File: config.mk
export PLATFORM = ihp-sg13g2
export DESIGN_NAME = see_upset_gen
export DESIGN_NICKNAME = d
export VERILOG_FILES = /design/src/rtl/see_upset_gen_pkg.sv /design/src/rtl/see_lfsr.sv /design/src/rtl/see_upset_gen.sv
export SDC_FILE = /design/constraint.sdc
export NUM_CORES = 1
export LEC_CHECK = 0
export BUFFER_PORTS_ARGS = -buffer_cell sg13g2_buf_2
export CAP_MARGIN = 30
export CORE_AREA = 18 18 141 144
export DETAILED_ROUTE_END_ITERATION = 6
export DIE_AREA = 0 0 159 162
export PLACE_DENSITY = 0.81
export SLEW_MARGIN = 20
export SYNTH_ARGS = -nofsm -noshare
export SYNTH_HDL_FRONTEND = slang
export SYNTH_SLANG_ARGS = --single-unit
export TNS_END_PERCENT = 10
File: constraint.sdc
create_clock -name s_clk_i -period 1.64 [get_ports s_clk_i]
set_input_delay 0.164 -clock s_clk_i [delete_from_list [all_inputs] [get_ports s_clk_i]]
set_output_delay 0.164 -clock s_clk_i [all_outputs]
set_load 0.05 [all_outputs]
File: src/rtl/see_upset_gen_pkg.sv
// Shared constants and types for the transient-upset generator family.
package see_upset_gen_pkg;

    // Galois feedback mask for x^32 + x^22 + x^2 + x + 1
    localparam logic [31:0] LFSR_TAPS         = 32'h8020_0003;
    // Replacement value for a zero seed, which would lock the LFSR
    localparam logic [31:0] LFSR_DEFAULT_SEED = 32'h0000_0001;

    typedef enum logic [1:0] {
        ST_IDLE = 2'd0,
        ST_WAIT = 2'd1,
        ST_HIT  = 2'd2,
        ST_COOL = 2'd3
    } upset_state_e;

    // A zero seed is never usable; substitute the default
    function automatic logic [31:0] fix_seed(input logic [31:0] seed);
        return (seed == 32'h0000_0000) ? LFSR_DEFAULT_SEED : seed;
    endfunction

endpackage

File: src/rtl/see_lfsr.sv
// Right-shifting Galois LFSR with hold enable; zero seeds are replaced by 1.
module see_lfsr #(
    parameter int               WIDTH = 32,
    parameter logic [WIDTH-1:0] TAPS  = 32'h8020_0003,
    parameter logic [WIDTH-1:0] SEED  = 32'h0000_0001
) (
    input  logic             clk,
    input  logic             rst_n,
    input  logic             en,
    output logic [WIDTH-1:0] lfsr
);

    localparam logic [WIDTH-1:0] ZERO_L = {WIDTH{1'b0}};
    localparam logic [WIDTH-1:0] ONE_L  = {{(WIDTH-1){1'b0}}, 1'b1};
    localparam logic [WIDTH-1:0] SEED_L = (SEED == ZERO_L) ? ONE_L : SEED;

    logic [WIDTH-1:0] lfsr_r;
    logic [WIDTH-1:0] lfsr_next_s;

    // Next value: shift right, fold taps in when the outgoing bit is 1
    always_comb begin
        lfsr_next_s = {1'b0, lfsr_r[WIDTH-1:1]};
        if (lfsr_r[0]) begin
            lfsr_next_s = lfsr_next_s ^ TAPS;
        end else begin
            lfsr_next_s = lfsr_next_s;
        end
    end

    // State register: advances only while enabled
    always_ff @(posedge clk or negedge rst_n) begin
        if (!rst_n) begin
            lfsr_r <= SEED_L;
        end else if (en) begin
            lfsr_r <= lfsr_next_s;
        end else begin
            lfsr_r <= lfsr_r;
        end
    end

    assign lfsr = lfsr_r;

endmodule

File: src/rtl/see_upset_gen.sv
// Transient single-bit upset generator: LFSR-driven fire decision, target
// selection, duration and cooldown, producing registered per-word XOR masks.
// Index fields use lfsr[16 +: BW] and lfsr[24 +: NW], so W <= 65536, N <= 256.
module see_upset_gen
    import see_upset_gen_pkg::*;
#(
    parameter int          W     = 32,
    parameter int          N     = 1,
    parameter logic [31:0] SEED  = 32'h0000_0001,
    parameter int          GAP   = 4,
    parameter int          CNT_W = 16
) (
    input  logic             s_clk_i,
    input  logic             s_resetn_i,
    input  logic             s_en_i,
    input  logic [15:0]      s_rate_i,
    input  logic [7:0]       s_dur_i,
    input  logic             s_single_i,
    output logic [W-1:0]     s_upset_o [N],
    output logic             s_hit_o,
    output logic [CNT_W-1:0] s_count_o
);

    localparam int BW = (W > 1) ? $clog2(W) : 1;
    localparam int NW = (N > 1) ? $clog2(N) : 1;
    localparam int GW = (GAP > 0) ? $clog2(GAP + 1) : 1;

    // Limits widened by one bit so a power-of-two limit is representable
    localparam logic [BW:0]      W_LIM   = W[BW:0];
    localparam logic [NW:0]      N_LIM   = N[NW:0];
    localparam logic [GW-1:0]    GAP_L   = GAP[GW-1:0];
    localparam logic [CNT_W-1:0] CNT_MAX = {CNT_W{1'b1}};

    logic [31:0]      lfsr_s;
    upset_state_e     state_r, state_next_s;
    logic [7:0]       dur_cnt_r, dur_next_s;
    logic [GW-1:0]    gap_cnt_r, gap_next_s;
    logic [BW-1:0]    bit_idx_r, bit_next_s, bit_raw_s, bit_sel_s, bit_use_s;
    logic [NW-1:0]    word_idx_r, word_next_s, word_raw_s, word_sel_s, word_use_s;
    logic             pending_r, pend_next_s;
    logic             hit_r, hit_next_s;
    logic [CNT_W-1:0] count_r, count_next_s;
    logic             fire_s;
    logic             mask_on_s;
    logic [7:0]       dur_eff_s;
    logic [W-1:0]     onehot_s [N];
    logic [W-1:0]     upset_r  [N];

    see_lfsr #(
        .WIDTH (32),
        .TAPS  (LFSR_TAPS),
        .SEED  (fix_seed(SEED))
    ) u_lfsr (
        .clk   (s_clk_i),
        .rst_n (s_resetn_i),
        .en    (s_en_i),
        .lfsr  (lfsr_s)
    );

    assign bit_raw_s  = lfsr_s[16 +: BW];
    assign word_raw_s = lfsr_s[24 +: NW];
    assign dur_eff_s  = (s_dur_i == 8'd0) ? 8'd1 : s_dur_i;
    assign fire_s     = (lfsr_s[15:0] < s_rate_i) || pending_r || s_single_i;

    // Fold out-of-range index fields back into range with one subtraction
    always_comb begin
        if ({1'b0, bit_raw_s} >= W_LIM) begin
            bit_sel_s = bit_raw_s - W_LIM[BW-1:0];
        end else begin
            bit_sel_s = bit_raw_s;
        end
        if ({1'b0, word_raw_s} >= N_LIM) begin
            word_sel_s = word_raw_s - N_LIM[NW-1:0];
        end else begin
            word_sel_s = word_raw_s;
        end
    end

    // Use fresh indices on the fire edge, latched indices while the upset lasts
    always_comb begin
        if (state_r == ST_WAIT) begin
            bit_use_s  = bit_sel_s;
            word_use_s = word_sel_s;
        end else begin
            bit_use_s  = bit_idx_r;
            word_use_s = word_idx_r;
        end
    end

    // One-hot decode of the target word/bit
    always_comb begin
        for (int k = 0; k < N; k++) begin
            for (int b = 0; b < W; b++) begin
                onehot_s[k][b] = (word_use_s == NW'(k)) && (bit_use_s == BW'(b));
            end
        end
    end

    // Next-state and datapath control for the upset sequencer
    always_comb begin
        state_next_s = state_r;
        dur_next_s   = dur_cnt_r;
        gap_next_s   = gap_cnt_r;
        bit_next_s   = bit_idx_r;
        word_next_s  = word_idx_r;
        pend_next_s  = pending_r;
        hit_next_s   = 1'b0;
        count_next_s = count_r;
        mask_on_s    = 1'b0;
        if (!s_en_i) begin
            state_next_s = ST_IDLE;
            dur_next_s   = 8'd0;
            gap_next_s   = {GW{1'b0}};
            pend_next_s  = 1'b0;
        end else begin
            pend_next_s = pending_r | s_single_i;
            case (state_r)
                ST_IDLE: begin
                    state_next_s = ST_WAIT;
                end
                ST_WAIT: begin
                    if (fire_s) begin
                        state_next_s = ST_HIT;
                        bit_next_s   = bit_sel_s;
                        word_next_s  = word_sel_s;
                        dur_next_s   = dur_eff_s;
                        pend_next_s  = 1'b0;
                        hit_next_s   = 1'b1;
                        mask_on_s    = 1'b1;
                        if (count_r != CNT_MAX) begin
                            count_next_s = count_r + CNT_W'(1);
                        end else begin
                            count_next_s = count_r;
                        end
                    end else begin
                        state_next_s = ST_WAIT;
                    end
                end
                ST_HIT: begin
                    if (dur_cnt_r <= 8'd1) begin
                        dur_next_s = 8'd0;
                        if (GAP == 0) begin
                            state_next_s = ST_WAIT;
                            gap_next_s   = {GW{1'b0}};
                        end else begin
                            state_next_s = ST_COOL;
                            gap_next_s   = GAP_L;
                        end
                    end else begin
                        dur_next_s = dur_cnt_r - 8'd1;
                        mask_on_s  = 1'b1;
                    end
                end
                ST_COOL: begin
                    if (gap_cnt_r <= GW'(1)) begin
                        state_next_s = ST_WAIT;
                        gap_next_s   = {GW{1'b0}};
                    end else begin
                        gap_next_s = gap_cnt_r - GW'(1);
                    end
                end
                default: begin
                    state_next_s = ST_IDLE;
                end
            endcase
        end
    end

    // Sequencer state, counters and latched target indices
    always_ff @(posedge s_clk_i or negedge s_resetn_i) begin
        if (!s_resetn_i) begin
            state_r    <= ST_IDLE;
            dur_cnt_r  <= 8'd0;
            gap_cnt_r  <= {GW{1'b0}};
            bit_idx_r  <= {BW{1'b0}};
            word_idx_r <= {NW{1'b0}};
            pending_r  <= 1'b0;
        end else begin
            state_r    <= state_next_s;
            dur_cnt_r  <= dur_next_s;
            gap_cnt_r  <= gap_next_s;
            bit_idx_r  <= bit_next_s;
            word_idx_r <= word_next_s;
            pending_r  <= pend_next_s;
        end
    end

    // Registered outputs: masks, first-cycle pulse, saturating counter
    always_ff @(posedge s_clk_i or negedge s_resetn_i) begin
        if (!s_resetn_i) begin
            for (int k = 0; k < N; k++) begin
                upset_r[k] <= {W{1'b0}};
            end
            hit_r   <= 1'b0;
            count_r <= {CNT_W{1'b0}};
        end else begin
            for (int k = 0; k < N; k++) begin
                upset_r[k] <= mask_on_s ? onehot_s[k] : {W{1'b0}};
            end
            hit_r   <= hit_next_s;
            count_r <= count_next_s;
        end
    end

    assign s_upset_o = upset_r;
    assign s_hit_o   = hit_r;
    assign s_count_o = count_r;

endmodule

### Word-level counts from Yosys, hierarchy flattened

Cells that the tools add are included.

* reduce and logical (&&, ||, !) cells: 42
* bitwise gates (word level): 3
* shifts and indexed selects: 0
* $add $sub $neg: 4
* $lt $le $gt $ge: 4
* equality and inequality tests: 40
* $mul: 0
* muxes and demuxes: 28
* divide/modulo/power cells: 0

Operators by type and width (number)
* $eq A5 B5 Y1 const B: 16
* $mux W32: 2
* $eq A5 B4 Y1 const B: 8
* $logic_and A1 B1 Y1: 32
* $mux W8: 4
* $eq A5 B3 Y1 const B: 4
* $add A16 B1 Y16 const B: 1
* $lt A16 B16 Y1: 1
* $ne A16 B16 Y1 const B: 1
* $pmux W8 S2: 1
* $eq A5 B2 Y1 const B: 2
* $mux W1: 10
* $mux W3: 3
* $ne A3 B3 Y1 const B: 3
* $le A8 B1 Y1 const B: 1
* $logic_not A8 Y1: 1
* $mux W2: 4
* $pmux W2 S4: 1
* $sub A8 B1 Y8 const B: 1
* $ne A3 B1 Y1 const B: 2
* $pmux W3 S2: 1
* $reduce_and A2 Y1: 3
* $eq A5 B1 Y1 const B: 1
* $logic_not A5 Y1: 1
* 15 further kinds: 17

* input bits: 28
* flip-flop bits (word level): 101
* memories: 0
* latch bits: 0
* RAM bits: 0
* ROM bits: 0
* output and inout bits: 49
* word-level logic and storage cells: 131

### Logic depth before layout (Yosys ltp)

Gate-level depths: netlist of the first run.

* depth in word-level cells: 7
* mapped depth: 10
* depth with buffers taken out: 7

### Modules after synthesis

From an unflattened synthesis of the first run, not the netlist that was laid out.

* cell total of the unflattened synthesis: 440
* area total of the unflattened synthesis: 8529.4 µm²

Modules (own cells, without submodules)
* see_upset_gen: area each 5949.3 µm², cells an instance 339, instances 1, seq. area each 3331.2 µm²
* see_lfsr: area each 2580.1 µm², cells an instance 101, instances 1, seq. area each 1567.6 µm²

### Least setup slack after synthesis of the first run

OpenSTA, ideal clock, no wires.

* path type: flip-flop to flip-flop
* start point: reg count_r[0] (netlist: s_count_o[0])
* end point: reg count_r[12] (netlist: s_count_o[12])
* data required time: 1.508 ns
* buffers on the path: 3
* clock period less this slack: 1.567 ns
* library setup time: 0.132 ns
* arrival time: 1.435 ns
* path slack: 0.073 ns
* cell stages (with the launch flop): 11
* path through: dfrbpq_1 -> and2_1 -> and3_1 -> and3_1 -> and2_1 -> buf_1 -> nand4_1 -> buf_1 -> buf_2 -> nand4_1 -> xnor2_1

* word-level cells in the longest chain between the ends: 2

RTL lines
* from (decl): RTL line see_upset_gen.sv:42 `logic [CNT_W-1:0] count_r, count_next_s;`
* from (signal assigned): RTL line see_upset_gen.sv:195 `count_r <= {CNT_W{1'b0}};`
* from (signal assigned): RTL line see_upset_gen.sv:201 `count_r <= count_next_s;`
* branches (longest 2 deep; another with $add A16 B1 Y16)

Several ways; the timed one is not identified.
A chain may end at the register's enable or synchronous reset.

### Final worst setup path of the first run

* start point: reg u_lfsr.lfsr_r[5] (netlist: u_lfsr.lfsr[5])
* end point: reg count_r[14] (netlist: s_count_o[14])

* word-level cells in the longest chain between the ends: 4

RTL lines
* from (decl): RTL line see_lfsr.sv:17 `logic [WIDTH-1:0] lfsr_r;`
* from (signal assigned): RTL line see_lfsr.sv:35 `lfsr_r <= lfsr_next_s;`
* from (signal assigned): RTL line see_lfsr.sv:37 `lfsr_r <= lfsr_r;`
* $lt A16 B16 Y1: RTL line see_upset_gen.sv:63 `assign fire_s = (lfsr_s[15:0] < s_rate_i) || pending_r || s_single_i;`
* $logic_or A1 B1 Y1 (2 in series): RTL line see_upset_gen.sv:63
* $reduce_and A4 Y1 (no source line)

No other way between the ends.

==> impl_metrics.ini, run 1 <==
[detailed_routing]
drc = 0
viasPerCell = 5.97
drtAntennaViolNets = 0
drt-initial-drc-count = 167
wirelength_mm = 13.8
vias = 3431
avgRoutedWirePerCell_um = 24.0
drtPass1Iterations = 4

[global_routing]
grt_pass1_vias = 3522
grt_max_degree = 17
grt_pass1_wl_mm = 21.8
grt_usage = 0.0727
antenna_found_initial = 0
gr-total-overflow = 0

[floorplanning]
die_area_mm2 = 0.0258
tap-cell-count = 0
start_util = 0.545
chipHeight_um = 162
die_x_um = 159
core_mm2 = 0.0153
num_rows = 33
io_pins = 77

[place]
gp_congestion = 0.536
dp_cells = 541
numPortBuffers = 76
dpl_cell_area_mm2 = 0.00911
preCtsSetupSlack_ns = -0.0209
hpwl_mm = 10.5

[sta]
clock_skew_ns = 0.00558
max_freq_mhz = 637
setup_tns_ns = 0
rsz0062_at_grt = yes
drv_slew = 0
worstMarginPinSlew_ns = 0.272
relSlewSlack = 0.891
setup_violations = 0
finalHoldViolations = 0
drv_fanout = 1
post-route-period-util = 0.957
fin_crit_ns = 1.57
hold_slack_ns = 0.0464
finalWorstSetupSlack_ns = 0.0709

[final_layout]
final_cell_area_mm2 = 0.00967
final_nets = 593
area_growth_pct = 16.3
final_cells = 575
final_util = 0.633
layout-drive-gt1-share = 0.195
final.fill_count = 759
n_antenna_cell = 0

[power_and_ir_drop]
ir_drop_mv = 13.1
power_mw = 7.60
power.density_mw_per_mm2 = 786
leakage_nw = 407

[worst_hold_path]
hold_path.class = input port to flip-flop
holdCritStartpoint = s_en_i

[logic_synthesis]
yosysUniqueCellTypes = 29
synth-seq-area-share = 0.589
syn_nets = 473
synth_comb_area_leader = simple AND/OR/NAND/NOR gates
synthXorXnorAreaFrac = 0.0332
synth_compound_area_frac = 0.0787
synth_mux_area_frac = 0.0611
syn_inst = 445
avgSynthCellArea_um2 = 18.7
synth_top_area_frac = 0.589
yosysTopAreaCell = dfrbpq_1
syn-cell-area_mm2 = 0.00832
synth_simple_gate_area_frac = 0.197
yosys-top-cells-area = dfrbpq_1 59%, mux2_1 6.1%, o21ai_1 4.0%
synth_warnings = 1
ys_ff_latch = 100

[worst_setup_path]
crit_path_max_fanout = 7
worst_ep_required_time_ns = 1.86
start_kind = flip-flop
crit_arrival_ns = 1.79
critical_path_class = flip-flop to flip-flop
crit_path_end_kind = flip-flop
cp-startpoint = u_lfsr.lfsr[5]
reg2reg_from = u_lfsr.lfsr[5]

[clock_network]
cts-root-buf = buf_4
insertion_delay_ns = 0.33
cts_buffer_depth = 2
cts_made_buffers = 17
clkSlewWorstSetupHoldPaths_ns = 0.04
cts_tree = done
clock_sinks = 100
htreeDepth = 4

[outcome]
outcome = finished, violations left
violations = max-fanout violations

[run]
drv_cap = 0
timing repair:
item	CTS	global route
hold endpoints to repair	0	0
resized for setup	3	12
cloned	0	0
endpoints found under the setup margin	17	46
hold buffers	0	0
setup buffers	0	6
pin swaps	0	10
routing by layer:
metal	routed length, um	GRT usage
Metal2	7800	0.191
Metal3	5820	0.111
Metal4	164	0.000179
Metal5	0	0
worst max-delay path: stages (launching register included):
cell and delay [ns]:
dfrbpq_2 0.20, nor2b_1 0.11, nor3_1 0.08, nor4_2 0.14
a221oi_1 0.13, o21ai_1 0.21, buf_2 0.17, buf_1 0.08
and4_1 0.17, mux2_1 0.17
cell families (layout without fill, tap and decap cells):
kind of cell	Yosys count	count (layout)
xor gates and xnor gates	19	19
buffers and inverters	46	176
and+or+nand+nor	185	185
AOI/OAI and AO/OA	67	67
DFF	100	100
muxes	28	28
layout make-up:
cell class	instances	area, um^2	area share
clock buffer	17	392	0.0405
sequential	100	4910	0.508
timing repair buffer	127	1090	0.113
multi-input combinational	299	3100	0.321
clock inverter	12	65.3	0.00676
inverter	20	109	0.0113
power by group:
| group | internal (mW) | switching, mW |
|---|---|---|
| sequential | 4.18 | 0.360 |
| clock | 0.758 | 0.584 |
| combinational | 0.747 | 0.962 |
layout by cell type, fill, tap and decap left out, drive strengths merged, types with 15 or more instances in the layout:
cell type  count
xnor2         18
nor2          42
nand2b        24
nand3         15
buf          144
mux2          28
inv           32
o21ai         37
a21oi         15
dfrbpq       100
nand2         29
flip-flops by register name, indices dropped and copies added, names as in the netlist:
| name | cells |
|---|---|
| s_count_o | 16 |
| gap_cnt_r | 3 |
| state_r | 2 |
| s_hit_o | 1 |
| dur_cnt_r | 8 |
| pending_r | 1 |
| s_upset_o | 32 |
| bit_idx_r | 5 |
| u_lfsr.lfsr | 32 |
worst paths after layout:
check / to / slack [ns] / depth (start not counted)
max in group asynchronous: u_lfsr.lfsr[19] / 1.06 / 3
min: u_lfsr.lfsr[5] / 0.05 / 2
max reg2reg: s_count_o[14] / 0.07 / 9
min reg2reg: s_count_o[3] / 0.29 / 1
min in group asynchronous: dur_cnt_r[1] / 0.07 / 1
max: s_count_o[14] / 0.07 / 9
synthesized netlist by cell type:
master / n
or2_1: 7
dfrbpq_1: 100
nand3_1: 15
a221oi_1: 2
nand2_1: 29
or4_1: 1
buf_1: 18
buf_8: 1
nor2b_1: 14
and4_1: 2
nor3_1: 12
mux2_1: 28
buf_4: 3
a21o_1: 7
nand3b_1: 5
nor4_1: 5
nand2b_1: 24
and3_1: 5
xor2_1: 1
a22oi_1: 6
buf_2: 4
and2_1: 12
xnor2_1: 18
nor2_1: 42
inv_1: 20
o21ai_1: 37
a21oi_1: 15
nand4_1: 11
or3_1: 1
(Power assumes the default switching activity.)
==> run 2: changes to the inputs <==
--- a/config.mk
+++ b/config.mk
@@ -7,12 +7,14 @@
 export LEC_CHECK = 0
 export BUFFER_PORTS_ARGS = -buffer_cell sg13g2_buf_2
 export CAP_MARGIN = 30
-export CORE_AREA = 18 18 141 144
+export CORE_AREA = 18 18 142 145
 export DETAILED_ROUTE_END_ITERATION = 6
-export DIE_AREA = 0 0 159 162
+export DIE_AREA = 0 0 160 163
 export PLACE_DENSITY = 0.81
+export REMOVE_ABC_BUFFERS = 1
 export SLEW_MARGIN = 20
 export SYNTH_ARGS = -nofsm -noshare
 export SYNTH_HDL_FRONTEND = slang
+export SYNTH_HIERARCHICAL = 1
 export SYNTH_SLANG_ARGS = --single-unit
 export TNS_END_PERCENT = 10
==> impl_metrics.ini, run 2 <==
[outcome]
outcome = finished, violations left
violations = max-fanout violations

[final_layout]
final_common_cell = dfrbpq_1
area_growth_pct = 12.9
layout-drive-gt1-share = 0.202
multi_input_area_mm2 = 0.00306
final_cells = 545
final_cell_mix = 100 x dfrbpq_1, 83 x buf_2, 39 x nor2_1
n_antenna_cell = 0
final_nets = 563
final.fill_count = 752
seq_area_mm2 = 0.00490

[global_routing]
antenna_found_initial = 0
grt_usage = 0.0735
gr-total-overflow = 0
grt_pass1_vias = 3539
grt_pass1_wl_mm = 22.3
grt_max_degree = 17

[floorplanning]
core_mm2 = 0.0154
io_pins = 77
tap-cell-count = 0
chipHeight_um = 163
die_x_um = 160
num_rows = 33
start_util = 0.550
die_area_mm2 = 0.0261

[detailed_routing]
vias = 3342
drtAntennaViolNets = 0
drtPass1Iterations = 4
wirelength_mm = 13.6
drc = 0
drt-initial-drc-count = 170
viasPerCell = 6.13
avgRoutedWirePerCell_um = 24.9

[logic_synthesis]
synth_warnings = 4
syn_inst = 430
syn-cell-area_mm2 = 0.00846
avgSynthCellArea_um2 = 19.7

[worst_setup_path]
slowest_stage = dfrbpq_1
crit_path_end_kind = flip-flop
worst_ep_required_time_ns = 1.85
start_kind = flip-flop
crit_chain = and4_1 > and2_1 > and3_1 > nand2_1 > nor3_2 > nand3_1 > buf_1 > nand4_1 > xnor2_1
crit_arrival_ns = 1.74
critical-path-max-stage-delay_ns = 0.21
critical_path_class = flip-flop to flip-flop
crit_path_max_fanout = 6

[clock_network]
clock_sinks = 100
cts-root-buf = buf_4
clkSlewWorstSetupHoldPaths_ns = 0.04
cts_made_buffers = 17
insertion_delay_ns = 0.33
cts_tree = done
htreeDepth = 4
cts_buffer_depth = 2

[sta]
drv_slew = 0
worstMarginPinSlew_ns = 0.366
rsz0062_at_grt = yes
finalHoldViolations = 0
finalWorstSetupSlack_ns = 0.110
max_freq_mhz = 654
drv_fanout = 1
clock_skew_ns = 0.00331
setup_violations = 0
relSlewSlack = 0.854
post-route-period-util = 0.933
fin_crit_ns = 1.53

[run]
drv_cap = 0

[power_and_ir_drop]
leakage_nw = 426
power.density_mw_per_mm2 = 780
ir_drop_mv = 8.72

[worst_hold_path]
hold_path.class = input port to flip-flop

[place]
gp_congestion = 0.520
preCtsSetupSlack_ns = 0.0419
dp_cells = 514
hpwl_mm = 10.4
numPortBuffers = 76
## run 2: changes by cell type in the layout (fill, tap and decap cells not counted), sizes merged, moves of 4 or more
cell / delta
or2: -4
and2: -7
a21oi: -7
nand2b: -4
mux2: +11
inv: -6
nand3: +4
a22oi: -4
o21ai: -6
buf: -7
nor2b: -5
## run 2: critical path, delay by kind of cell (launching register included)
kind	cells	cell delay (ns)
and+or+nand+nor	7	0.97
DFF	1	0.21
buffers and inverters	1	0.15
xor gates and xnor gates	1	0.09
## run 2: final timing paths
path | startpoint | end | slack [ns] | cells past startpoint
max in group asynchronous | s_resetn_i | u_lfsr/lfsr[4] | 1.05 | 3
worst min register to register | s_count_o[6] | s_count_o[6] | 0.29 | 1
worst max-delay path | s_count_o[3] | s_count_o[6] | 0.11 | 9
worst min-delay path | s_dur_i[6] | dur_cnt_r[6] | 0.03 | 3
worst max register to register | s_count_o[3] | s_count_o[6] | 0.11 | 9
min in group asynchronous | s_resetn_i | s_upset_o[21] | 0.08 | 1
## run 2: metal layers
metal	global-route usage	wire, um	vias to the layer above
Metal1	-	-	1736
Metal2	0.197	7360	1534
Metal3	0.108	5790	72
Metal4	0	433	0
Metal5	0	0	-
## run 2: stage by stage
stage	area, um^2	power, mW	hold slack [ns]	setup TNS [ns]	utilization
after global routing	9550	7.80	0.00125	-0.0279	0.621
after global placement	9030	6.04	0.283	0	0.587
after CTS	9480	7.47	0.00576	0	0.616
after floorplan	8020	5.61	0.251	0	-
after detailed placement	9030	6.11	0.290	0	0.587
final	9550	7.45	0.0252	0	0.621
## run 2: power by group
| group | internal [mW] | switching, mW |
|---|---|---|
| registers | 4.16 | 0.362 |
| clock network | 0.758 | 0.591 |
| logic | 0.753 | 0.820 |
| total | 5.67 | 1.77 |
## run 2: area by class of cell
type / count / share of cell area
Clock buffer: 17 / 0.0410
Sequential cell: 100 / 0.513
Multi-Input combinational cell: 281 / 0.320
Clock inverter: 12 / 0.00684
Timing Repair Buffer: 121 / 0.110
Inverter: 14 / 0.00855
## run 2: what timing repair did
action / CTS / global route
setup buffers: 0 / 1
hold buffers: 0 / 1
endpoints found under the hold margin: 0 / 1
resized for setup: 0 / 9
setup endpoints to repair: 0 / 49
